===== config.mk =====
export PLATFORM = ihp-sg13g2
export DESIGN_NAME = prv32_muldiv_flat
export DESIGN_NICKNAME = d
export VERILOG_FILES = /design/src/rtl/prv32_muldiv_pkg.sv /design/src/rtl/prv32_muldiv_if.sv /design/src/rtl/prv32_muldiv_step.sv /design/src/rtl/prv32_muldiv.sv /design/src/flat_wrapper.sv
export SDC_FILE = /design/constraint.sdc
export NUM_CORES = 1
export LEC_CHECK = 0
export BUFFER_PORTS_ARGS = -buffer_cell sg13g2_buf_2
export CAP_MARGIN = 30
export CORE_UTILIZATION = 30
export CTS_CLUSTER_SIZE = 4
export DETAILED_ROUTE_END_ITERATION = 10
export GPL_TIMING_DRIVEN = 0
export PLACE_DENSITY_LB_ADDON = 0.12
export SYNTH_ARGS = -nofsm -noshare
export SYNTH_HDL_FRONTEND = slang
export SYNTH_SLANG_ARGS = --single-unit

===== constraint.sdc =====
create_clock -name clk -period 3.7 [get_ports clk]
set_input_delay 0.555 -clock clk [delete_from_list [all_inputs] [get_ports clk]]
set_output_delay 0.555 -clock clk [all_outputs]
set_load 0.03 [all_outputs]

===== src/rtl/prv32_muldiv_pkg.sv =====
// rtl/prv32_muldiv_pkg.sv - shared constants, types and helpers for the RV32M multiply/divide unit
package prv32_muldiv_pkg;

    localparam int XLEN = 32;

    localparam logic [2:0] MD_MUL    = 3'd0;
    localparam logic [2:0] MD_MULH   = 3'd1;
    localparam logic [2:0] MD_MULHSU = 3'd2;
    localparam logic [2:0] MD_MULHU  = 3'd3;
    localparam logic [2:0] MD_DIV    = 3'd4;
    localparam logic [2:0] MD_DIVU   = 3'd5;
    localparam logic [2:0] MD_REM    = 3'd6;
    localparam logic [2:0] MD_REMU   = 3'd7;

    localparam logic [1:0] MD_IDLE = 2'd0;
    localparam logic [1:0] MD_PREP = 2'd1;
    localparam logic [1:0] MD_CALC = 2'd2;
    localparam logic [1:0] MD_FIX  = 2'd3;

    localparam logic [5:0] MD_STEPS = 6'd32;

    typedef enum logic {
        STEP_MUL = 1'b0,
        STEP_DIV = 1'b1
    } step_mode_e;

    // Magnitude of v when it is treated as signed (en=1), otherwise v unchanged.
    function automatic logic [XLEN-1:0] abs_if(input logic [XLEN-1:0] v, input logic en);
        return (en && v[XLEN-1]) ? -v : v;
    endfunction

endpackage


===== src/rtl/prv32_muldiv_if.sv =====
// rtl/prv32_muldiv_if.sv - request/response bundle between the EX stage and the multiply/divide unit
interface prv32_muldiv_if;
    import prv32_muldiv_pkg::*;

    logic            in_valid;
    logic            in_ready;
    logic [2:0]      op;
    logic [XLEN-1:0] a;
    logic [XLEN-1:0] b;
    logic            kill;
    logic            out_valid;
    logic [XLEN-1:0] result;

    modport master (
        output in_valid, op, a, b, kill,
        input  in_ready, out_valid, result
    );

    modport slave (
        input  in_valid, op, a, b, kill,
        output in_ready, out_valid, result
    );

endinterface


===== src/rtl/prv32_muldiv_step.sv =====
// rtl/prv32_muldiv_step.sv - one combinational shift-add or restoring shift-subtract iteration
module prv32_muldiv_step
    import prv32_muldiv_pkg::*;
(
    input  step_mode_e      mode,
    input  logic [64:0]     acc,
    input  logic [XLEN-1:0] operand,
    output logic [32:0]     hi_next,
    output logic [XLEN-1:0] bits_next
);

    logic [32:0] addend;
    logic [32:0] sum;
    logic [32:0] rem_sh;
    logic [33:0] diff;

    always_comb begin
        addend = acc[0] ? {1'b0, operand} : 33'd0;
        sum    = acc[64:32] + addend;
        rem_sh = {acc[63:32], acc[31]};
        diff   = {1'b0, rem_sh} - {2'b00, operand};
        if (mode == STEP_MUL) begin
            // Product register shifts right one bit per step; multiplier bits drain out of the low end.
            hi_next   = {1'b0, sum[32:1]};
            bits_next = {sum[0], acc[31:1]};
        end else begin
            hi_next   = diff[33] ? rem_sh : diff[32:0];
            bits_next = {acc[30:0], ~diff[33]};
        end
    end

endmodule


===== src/rtl/prv32_muldiv.sv =====
// rtl/prv32_muldiv.sv - iterative RV32M multiply/divide unit: FSM, counter, sign bookkeeping and result mux
module prv32_muldiv
    import prv32_muldiv_pkg::*;
(
    input  logic           clk,
    input  logic           rst,
    prv32_muldiv_if.slave  bus
);

    logic [1:0]      state_q,   state_d;
    logic [2:0]      op_q,      op_d;
    logic [XLEN-1:0] a_q,       a_d;
    logic [XLEN-1:0] b_q,       b_d;
    logic [64:0]     acc_q,     acc_d;
    logic [5:0]      cnt_q,     cnt_d;
    logic            neg_q,     neg_d;
    logic            neg_rem_q, neg_rem_d;
    logic [XLEN-1:0] result_q,  result_d;

    logic            sign_a;
    logic            sign_b;
    logic [32:0]     hi_next;
    logic [XLEN-1:0] bits_next;
    logic [63:0]     prod_fix;
    logic [XLEN-1:0] quo_fix;
    logic [XLEN-1:0] rem_fix;
    logic [XLEN-1:0] fix_result;
    logic            fix_fire;

    prv32_muldiv_step u_step (
        .mode      (step_mode_e'(op_q[2])),
        .acc       (acc_q),
        .operand   (b_q),
        .hi_next   (hi_next),
        .bits_next (bits_next)
    );

    always_comb begin
        sign_a = (op_q == MD_MULH) || (op_q == MD_MULHSU) || (op_q == MD_DIV) || (op_q == MD_REM);
        sign_b = (op_q == MD_MULH) || (op_q == MD_DIV) || (op_q == MD_REM);
    end

    // b_q holds |b| after PREP; it is zero exactly when the original b was zero.
    always_comb begin
        prod_fix = neg_q ? -acc_q[63:0] : acc_q[63:0];
        quo_fix  = neg_q ? -acc_q[31:0] : acc_q[31:0];
        rem_fix  = neg_rem_q ? -acc_q[63:32] : acc_q[63:32];
        case (op_q)
            MD_MUL:                        fix_result = prod_fix[31:0];
            MD_MULH, MD_MULHSU, MD_MULHU:  fix_result = prod_fix[63:32];
            MD_DIV, MD_DIVU:               fix_result = (b_q == '0) ? '1  : quo_fix;
            MD_REM, MD_REMU:               fix_result = (b_q == '0) ? a_q : rem_fix;
            default:                       fix_result = '0;
        endcase
    end

    always_comb begin
        state_d   = state_q;
        op_d      = op_q;
        a_d       = a_q;
        b_d       = b_q;
        acc_d     = acc_q;
        cnt_d     = cnt_q;
        neg_d     = neg_q;
        neg_rem_d = neg_rem_q;
        result_d  = result_q;
        case (state_q)
            MD_IDLE: begin
                if (bus.in_valid && !bus.kill) begin
                    op_d    = bus.op;
                    a_d     = bus.a;
                    b_d     = bus.b;
                    state_d = MD_PREP;
                end
            end
            MD_PREP: begin
                neg_d     = (sign_a & a_q[31]) ^ (sign_b & b_q[31]);
                neg_rem_d = sign_a & a_q[31];
                acc_d     = {33'd0, abs_if(a_q, sign_a)};
                b_d       = abs_if(b_q, sign_b);
                cnt_d     = MD_STEPS;
                state_d   = MD_CALC;
            end
            MD_CALC: begin
                acc_d = {hi_next, bits_next};
                cnt_d = cnt_q - 6'd1;
                if (cnt_q == 6'd1) begin
                    state_d = MD_FIX;
                end
            end
            MD_FIX: begin
                result_d = fix_result;
                state_d  = MD_IDLE;
            end
            default: state_d = MD_IDLE;
        endcase
        if (bus.kill) begin
            state_d  = MD_IDLE;
            result_d = result_q;
        end
    end

    always_ff @(posedge clk or negedge rst) begin
        if (!rst) begin
            state_q   <= MD_IDLE;
            op_q      <= '0;
            a_q       <= '0;
            b_q       <= '0;
            acc_q     <= '0;
            cnt_q     <= '0;
            neg_q     <= 1'b0;
            neg_rem_q <= 1'b0;
            result_q  <= '0;
        end else begin
            state_q   <= state_d;
            op_q      <= op_d;
            a_q       <= a_d;
            b_q       <= b_d;
            acc_q     <= acc_d;
            cnt_q     <= cnt_d;
            neg_q     <= neg_d;
            neg_rem_q <= neg_rem_d;
            result_q  <= result_d;
        end
    end

    // The FIX cycle presents the freshly computed value; result_q captures it for holding afterwards.
    always_comb begin
        fix_fire      = (state_q == MD_FIX) && !bus.kill;
        bus.in_ready  = (state_q == MD_IDLE);
        bus.out_valid = fix_fire;
        bus.result    = fix_fire ? fix_result : result_q;
    end

endmodule


===== src/flat_wrapper.sv =====
// flat-port wrapper written by rule: the top's interface ports become plain ports
module prv32_muldiv_flat import prv32_muldiv_pkg::*;
  (clk, rst, bus_in_valid, bus_op, bus_a, bus_b, bus_kill, bus_in_ready, bus_out_valid, bus_result);
  prv32_muldiv_if bus_i ();
  input  logic clk;
  input  logic rst;
  input wire logic [$bits(bus_i.in_valid)-1:0] bus_in_valid;
  input wire logic [$bits(bus_i.op)-1:0] bus_op;
  input wire logic [$bits(bus_i.a)-1:0] bus_a;
  input wire logic [$bits(bus_i.b)-1:0] bus_b;
  input wire logic [$bits(bus_i.kill)-1:0] bus_kill;
  output wire logic [$bits(bus_i.in_ready)-1:0] bus_in_ready;
  output wire logic [$bits(bus_i.out_valid)-1:0] bus_out_valid;
  output wire logic [$bits(bus_i.result)-1:0] bus_result;
  assign bus_i.in_valid = bus_in_valid;
  assign bus_i.op = bus_op;
  assign bus_i.a = bus_a;
  assign bus_i.b = bus_b;
  assign bus_i.kill = bus_kill;
  assign bus_in_ready = bus_i.in_ready;
  assign bus_out_valid = bus_i.out_valid;
  assign bus_result = bus_i.result;
  prv32_muldiv u_core (.clk(clk), .rst(rst), .bus(bus_i));
endmodule

# Yosys cells after proc, flatten, opt, wreduce, memory -nomap -nowiden
# Index checks and enable logic that the tools add are counted.
[classes]
n_eq_ne = 15
add_sub_neg = 8
n_reduce_logical = 22
n_mux = 21
n_bitwise = 5
[op_table]
columns = ["op", "count"]
rows = [
  ["32-bit two-way mux", 10],
  ["65-bit case mux with 2 select lines", 1],
  ["32-bit negation", 4],
  ["32-bit case mux with 4 select lines", 1],
  ["33-bit two-way mux", 2],
  ["64-bit two-way mux", 1],
  ["64-bit negation", 1],
  ["32-bit case mux with 2 select lines", 1],
  ["33-bit by 32-bit subtractor with 34-bit output", 1],
  ["33-bit adder", 1],
  ["32-bit logical NOT", 1],
  ["3-bit equality test (second input constant)", 4],
  ["6-bit case mux with 2 select lines", 1],
  ["2-bit case mux with 4 select lines", 1],
  ["3-bit by 2-bit equality test with 1-bit output (second input constant)", 2],
  ["6-bit by 1-bit equality test with 1-bit output (second input constant)", 1],
  ["2-bit two-way mux", 3],
  ["3-bit by 2-bit != test with 1-bit output (second input constant)", 2],
  ["2-bit AND reduction", 3],
  ["6-bit by 1-bit subtractor with 6-bit output (second input constant)", 1],
  ["1-bit logical OR", 5],
  ["2-bit equality test (second input constant)", 2],
  ["1-bit logical AND", 4],
  ["2-bit by 1-bit != test with 1-bit output (second input constant)", 2],
  ["other kinds (12)", 16],
]
[totals]
reg_bits = 174
elab_cells = 80
out_inout_bits = 34
inputBits = 71

# Longest topological paths before layout
# Gate-level depths: netlist (run 1).
[depth]
word_depth = 7
mapped_depth = 21
ltp_nobuf = 13

# Hierarchy
# Synthesis (run 1) repeated with hierarchy kept, for this count alone.
[hier_totals]
hier_cells = 2412
area_unflattened_um2 = 31246.9
[by_module_without_submodules]
columns = ["mod", "cells_each", "n_inst", "seq_area_each_um2", "area_each_um2"]
rows = [
  ["prv32_muldiv", 1486, 1, 8524.1, 21881.7],
  ["prv32_muldiv_step", 926, 1, 0.0, 9365.3],
]

# Least setup slack after synthesis (run 1)
# Ideal clock, no wire load.
[synth_path]
path_type = "reg-to-output"
from = "register u_core.b_q[0]"
to = "output bus_result[29]"
stages_incl_launch_ff = 22
required_time_ps = 3145
path_slack_ps = 780
t_arrival_ps = 2365
path_cell_list = "dfrbpq_1 buf_16 nor2_2 nand3b_1 buf_4 nor3_2 nand4_1 buf_2 nor3_2 and4_1 buf_8 nand4_1 buf_4 nor3_2 and2_1 buf_8 nand3b_1 nand2_2 buf_8 buf_16 a221oi_1 a22oi_1"
[synth_via]
elab_chain_cells = 4
word_cells_on_any_way = 5
[synth_lines]
columns = ["item", "line", "rtl"]
rows = [
  ["start: declaration", "prv32_muldiv.sv:13", "logic [XLEN-1:0] b_q, b_d;"],
  ["start signal: assignment", "prv32_muldiv.sv:108", "b_q <= '0;"],
  ["start signal: assignment", "prv32_muldiv.sv:118", "b_q <= b_d;"],
  ["32-bit logical NOT *", "prv32_muldiv.sv:51, prv32_muldiv.sv:52", ""],
  ["32-bit two-way mux, on equally long branches", "prv32_muldiv.sv:52, prv32_muldiv.sv:51", ""],
  ["32-bit case mux with 4 select lines *", "prv32_muldiv.sv:48", "case (op_q)"],
  ["32-bit two-way mux *", "prv32_muldiv.sv:132", "bus.result = fix_fire ? fix_result : result_q;"],
  ["end: declaration", "flat_wrapper.sv:14", "output wire logic [$bits(bus_i.result)-1:0] bus_result;"],
]
# Every way passes the cells marked *; elsewhere a longest branch is shown, timed or not.

# Final worst setup path (run 1)
[layout_path]
from = "register u_core.acc_q[0]"
to = "output bus_result[1]"
[layout_via]
elab_chain_cells = 5
word_cells_on_any_way = 7
[layout_lines]
columns = ["item", "line", "rtl"]
rows = [
  ["start: declaration", "prv32_muldiv.sv:14", "logic [64:0] acc_q, acc_d;"],
  ["start signal: assignment", "prv32_muldiv.sv:109", "acc_q <= '0;"],
  ["start signal: assignment", "prv32_muldiv.sv:119", "acc_q <= acc_d;"],
  ["32-bit negation", "prv32_muldiv.sv:46", "quo_fix = neg_q ? -acc_q[31:0] : acc_q[31:0];"],
  ["32-bit two-way mux", "prv32_muldiv.sv:46", ""],
  ["32-bit two-way mux", "prv32_muldiv.sv:51", "MD_DIV, MD_DIVU: fix_result = (b_q == '0) ? '1 : quo_fix;"],
  ["32-bit case mux with 4 select lines *", "prv32_muldiv.sv:48", ""],
  ["32-bit two-way mux *", "prv32_muldiv.sv:132", ""],
]
# Marks and branches as above.

==> results.yml, run 1 <==
logic_synthesis:
  synth_compound_area_share_pct: 22.2
  synth_fp_nets: 2638
  synth_cell_types: 37
  synth_comb_area_leader: "simple AND/OR/NAND/NOR gates"
  synthTopCellsByArea: "dfrbpq_1 27%, o21ai_1 10%, xnor2_1 8.3%"
  yosysWarnings: 1
  syn-instance-count: 2567
  synth.area.mux_share_pct: 2.85
  synth_top_area_share_pct: 26.8
  ys_seq_elements: 174
  synthXorXnorAreaFrac_pct: 10.7
  synthSimpleGateAreaFrac_pct: 25.2
  synth_largest_area_cell: "dfrbpq_1"
  seq_area_frac_synth_pct: 26.8
  yosys-top-cells-count: "353 x o21ai_1, 348 x nand2_1, 268 x buf_1"
  synth_most_common_cell: "o21ai_1"
  synthFlopType: "dfrbpq_1"
  syn_area_per_cell_um2: 12.4
  netlist_area_um2: 31800
worst_setup_path:
  crit_required_ps: 3140
  reg2reg_setup_slack_ps: 50
  path_max_fanout: 8
  cp.arrival_ps: 3150
  worst-setup-path-type: "flop to output port"
  cp-start-kind: "flop"
  cp-end-kind: "output port"
timing:
  holdWs_ps: 297
  skew_ps: 42.4
  max_slew.worst_pin.slew_ps: 411
  maxSlewHeadroom_pct: 83.6
  tns_ps: -8.07
  layout_setup_ws_ps: -8.07
  finalSetupViolCount: 1
  rsz0062_at_grt: "true"
  timing.fmax_mhz: 270
  finalMaxSlewViolations: 0
  drv_fanout: 1
  fin_crit_sh_pct: 100
  hold_viol_final: 0
  min_period_ps: 3710
floorplan:
  core_area_um2: 104000
  fp.dieW_um: 361
  start_util_pct: 30.4
  io_pins: 105
  die_h_um: 361
  dieArea_um2: 130000
  n_tap_cell: 0
  rows: 85
cts:
  cts_tree: "built"
  clockRootBuffer: "buf_16"
  cts_max_level: 5
  clkLatencyLatePin_ps: 330
  clock_path_buffers: 3
  path_clk_slew_ps: 20
  cts_num_sinks: 174
  cts_inserted_buffers: 49
hold_path:
  hold_path.class: "flop to flop"
power:
  power_mw: 13.4
  irDropWorstVdd_mv: 12.9
  power_density_nw_per_um2: 347
  p_leak_nw: 4310
global_routing:
  grt_pass1_vias: 20109
  grt-ovfl-total: 0
  grt_pass1_wl_um: 165000
  grtUsageTotal_pct: 11.5
  grt_max_degree: 17
  antenna_found_initial: 0
layout:
  nets: 3129
  syn2layout_area_growth_pct: 21.0
  drive_gt1_share_pct: 10.8
  n_antenna_cell: 0
  fin_util_pct: 36.8
  final_cells: 3070
detailed_routing:
  drc: 0
  avgRoutedWirePerCell_um: 38.4
  wl_um: 118000
  drt_iter0_drc: 1583
  ant_nets: 0
  vias: 20525
  first_pass_iters: 5
  vias_per_cell: 6.69
placed_design:
  port_buffers: 104
  gp_congestion: 0.495
  dp_hpwl_um: 96400
  dp.cells: 2893
job:
  maxCapViolCount: 0
status:
  status: "finished with violations"
  violations: "max-fanout violations, negative setup slack"
[worst max-delay path, stage by stage (launching register included)]
cell	delay (ps)
dfrbpq_1	170
buf_4	100
or4_1	230
buf_8	90
nor4_2	170
and4_1	220
nand2b_1	90
buf_8	100
or4_1	230
nand2b_1	120
or3_1	160
or2_1	140
buf_8	90
buf_16	80
buf_8	90
buf_16	80
o21ai_1	110
xnor2_1	120
nand2_1	80
a22oi_1	110
buf_2	120
buf_8	80
buf_8	70
[where the power goes]
part	internal (mW)	switching, mW
sequential	3.41	0.147
combinational	2.69	4.34
clock	1.93	0.835
[area by class of cell]
class / instances / area (µm²)
buffer: 359 / 3370
clock buffer: 49 / 2220
clock inverter: 14 / 76.2
fill: 7007 / 65900
inverter: 101 / 553
multi-input combinational: 1924 / 19400
sequential: 174 / 8530
timing repair buffer: 449 / 4280
[cell families after synthesis]
kind of cell,Yosys count
multiplexers,50
AND/OR/NAND/NOR,936
flip-flops,174
XOR/XNOR,235
AO/OA/AOI/OAI,703
buffers and inverters,469
[cell usage in the layout, fill, tap and decap left out, types with 2 or more instances in the layout]
cell / count
nor4_2: 6
nor2_2: 4
buf_16: 65
a21o_1: 41
nand2_2: 5
and2_1: 32
o21ai_1: 353
dfrbpq_1: 170
a21oi_2: 2
and4_1: 5
or2_1: 42
and2_2: 2
nand2b_1: 56
nor4_1: 12
nand4_1: 21
nor2_1: 154
a221oi_1: 61
or3_1: 19
nand3b_1: 15
inv_2: 2
nor3_2: 4
buf_2: 159
dfrbpq_2: 4
nor3_1: 59
mux2_1: 50
xnor2_1: 182
a22oi_1: 100
nand2b_2: 2
a21oi_1: 146
nand2_1: 344
xor2_1: 53
nand3_1: 96
buf_4: 39
and3_1: 12
buf_1: 557
buf_8: 37
inv_1: 113
or4_1: 14
nor2b_1: 31
[what timing repair did]
action | CTS | global route
cloned | 0 | 0
setup buffers | 101 | 43
hold buffers | 0 | 0
setup endpoints to repair | 43 | 42
resized for setup | 102 | 45
pin swaps | 51 | 52
[sequential cells by signal, indices dropped and copies added, names as in the netlist]
register / cells
u_core.a_q: 32
u_core.acc_q: 65
u_core.b_q: 32
u_core.cnt_q: 6
u_core.neg_q: 1
u_core.neg_rem_q: 1
u_core.op_q: 3
u_core.result_q: 32
u_core.state_q: 2
[per-layer routing]
| metal | GRT usage [%] | wire (µm) | vias up |
|---|---|---|---|
| Metal1 | - | - | 9789 |
| Metal2 | 26.1 | 53900 | 9837 |
| Metal3 | 19.8 | 56200 | 878 |
| Metal4 | 0.869 | 7560 | 21 |
| Metal5 | 0 | 172 | - |
[through the flow]
| step | cell area (µm²) | worst slack, ps |
|---|---|---|
| after floorplan | 31800 | 780 |
| after global placement | 32700 | 25.3 |
| after detailed placement | 34300 | -1140 |
| after CTS | 38000 | -135 |
| after global routing | 38500 | -259 |
| final | 38500 | -8.07 |
[final timing paths]
check / start / end / depth (start not counted)
min in group asynchronous: rst / u_core.result_q[2] / 3
worst max-delay path: u_core.acc_q[0] / bus_result[1] / 22
worst min register to register: u_core.cnt_q[5] / u_core.cnt_q[5] / 1
max in group asynchronous: rst / u_core.acc_q[16] / 6
worst max register to register: u_core.acc_q[0] / u_core.result_q[1] / 33
worst min-delay path: u_core.cnt_q[5] / u_core.cnt_q[5] / 1
No activity file was read; power rests on OpenSTA's default activity.
==> run 2: changes to the inputs <==
Settings changed: PLACE_DENSITY_LB_ADDON 0.12 to unset, SKIP_LAST_GASP set to 1.
==> run 2 against run 1 <==
Against the previous run: the flow finishes with violations (max-fanout violations); clock power hardly changed; via count is 0.67% higher; die area stayed put; hold slack better by 2.7 ps; highest routed layer unchanged; register-to-register slack better by 150 ps; sequential power hardly changed; global-route usage is 1.2 points lower; design area is 0.76% lower.
==> results.yml, run 2 (synthesis gave the netlist of run 1 again) <==
detailed_routing:
  top_layer_used: "Metal5"
  wl_um: 106000
  drc: 0
  metal3WireLength_um: 52100
  vias: 20663
  metal2_length_um: 45300
  vias_per_cell: 6.77
  avgRoutedWirePerCell_um: 34.9
  ant_nets: 0
  first_pass_iters: 5
  drt_iter0_drc: 1811
  wl_metal4_um: 8840
cts:
  clock_path_buffers: 3
  path_clk_slew_ps: 20
  cts_max_level: 5
  cts_tree: "built"
  clkLatencyLatePin_ps: 300
  postCtsHoldBufs: 0
  cts_num_sinks: 174
  cts_inserted_buffers: 49
  clockRootBuffer: "buf_16"
timing:
  skew_ps: 11.4
  maxSlewHeadroom_pct: 84.5
  rsz0062_at_grt: "true"
  holdWs_ps: 299
  min_period_ps: 3610
  hold_viol_final: 0
  finalSetupViolCount: 0
  max_slew.worst_pin.slew_ps: 387
  drv_fanout: 1
  fin_crit_sh_pct: 97.6
  timing.fmax_mhz: 277
  finalMaxSlewViolations: 0
floorplan:
  io_pins: 105
  start_util_pct: 30.4
  rows: 85
  dieArea_um2: 130000
  die_h_um: 361
  fp.dieW_um: 361
  n_tap_cell: 0
  core_area_um2: 104000
layout:
  regMostFlops: "u_core.acc_q"
  n_antenna_cell: 0
  drive_gt1_share_pct: 10.6
  largest_reg_flops: 65
  multiInputGateArea_um2: 19400
  syn2layout_area_growth_pct: 20.1
  mostFrequentLayoutCell: "buf_1"
  nets: 3109
  fill_cells: 6882
  final_cell_mix: "546 x buf_1, 353 x o21ai_1, 344 x nand2_1, 182 x xnor2_1, 169 x dfrbpq_1"
  register_area_um2: 8530
hold_path:
  hold_path.class: "flop to flop"
global_routing:
  grt_max_degree: 17
  grt_pass1_vias: 19838
  grtUsageTotal_pct: 10.4
  grt-ovfl-total: 0
  antenna_found_initial: 0
  grt_pass1_wl_um: 153000
worst_setup_path:
  path_max_fanout: 8
  worst-setup-path-type: "flop to output port"
  cp-start-kind: "flop"
  cp_cell_sequence: "buf_2 -> buf_1 -> inv_1 -> nand4_1 -> buf_2 -> nor3_2 -> and4_1 -> buf_8 -> nand4_1 -> buf_4 -> nor3_2 -> and2_2 -> buf_16 -> nand3b_1 -> nand2_2 -> buf_8 -> buf_16 -> buf_16 -> buf_16 -> a221oi_1 -> a22oi_1 -> buf_2"
  crit_required_ps: 3140
  crit_top_cell: "buf_16"
  cp-end-kind: "output port"
  cp.arrival_ps: 3050
  slowest_stage: "and4_1"
  max_stage_delay_ps: 210
power:
  irDropWorstVdd_mv: 5.84
  power_mw: 13.1
  power_density_nw_per_um2: 344
  p_leak_nw: 4340
placed_design:
  port_buffers: 104
  gp_congestion: 0.488
  dp_hpwl_um: 85700
status:
  status: "finished with violations"
  violations: "max-fanout violations"
job:
  maxCapViolCount: 0
[run 2: cell types whose count changed in the layout (fill, tap and decap cells not counted)]
cell	change
and4_2	-1
nor3_2	+1
nor3_1	-1
buf_16	-2
dfrbpq_1	-1
dfrbpq_2	+1
and4_1	+1
a21oi_1	+1
buf_1	-11
a21oi_2	-1
buf_4	+2
buf_2	-4
buf_8	-5
[run 2: power by group]
part           total (mW)  internal [mW]  switching, mW
registers            3.57           3.41          0.154
logic                6.80           2.61           4.20
clock network        2.75           1.93          0.815
[run 2: final timing paths]
| check | from | slack, ps | cells past startpoint | endpoint |
|---|---|---|---|---|
| max reg2reg | u_core.b_q[11] | 200 | 33 | u_core.result_q[7] |
| max | u_core.b_q[11] | 90 | 22 | bus_result[18] |
| min | u_core.result_q[3] | 300 | 2 | u_core.result_q[3] |
| max in group asynchronous | rst | 1630 | 7 | u_core.acc_q[18] |
| min reg2reg | u_core.result_q[3] | 300 | 2 | u_core.result_q[3] |
| min in group asynchronous | rst | 960 | 3 | u_core.cnt_q[5] |
[run 2: per-stage QoR]
step / instances / utilization, % / worst slack (ps) / setup TNS (ps) / instance area [µm²]
2_1_floorplan: 2567 / - / 780 / 0 / 31800
3_3_place_gp: 2671 / 31.3 / 201 / 0 / 32700
3_5_place_dp: 2892 / 32.9 / -947 / -8790 / 34300
4_1_cts: 3029 / 35.8 / 2.03 / 0 / 37400
5_1_grt: 3050 / 36.6 / -73.3 / -932 / 38200
6_report: 3050 / 36.6 / 90.2 / 0 / 38200
[run 2: timing repair]
action                     4_1_cts  5_1_grt
setup buffers                   75       42
gates resized for setup         55       84
pin swaps                       19       53
setup endpoints to repair       40       35
[run 2: cell type report]
class,count,area share [%]
clock inverters,14,0.200
repair buffers,428,10.6
flip-flops and latches,174,22.4
plain buffers,360,8.71
clock buffers,49,5.82
multi-input cells,1924,50.9
inverters,101,1.45
[run 2: metal layers]
layer,GRT usage [%],up-vias
Metal1,-,9731
Metal2,22.6,9735
Metal3,18.4,1156
Metal4,0.863,41
Metal5,0,-
[run 2: worst max-delay path: cells and delay by family, from the launching register on]
family | cells | cell delay, ps
AND/OR/NAND/NOR | 8 | 1000
AO/OA/AOI/OAI | 2 | 220
buffers and inverters | 12 | 1360
flip-flops | 1 | 180
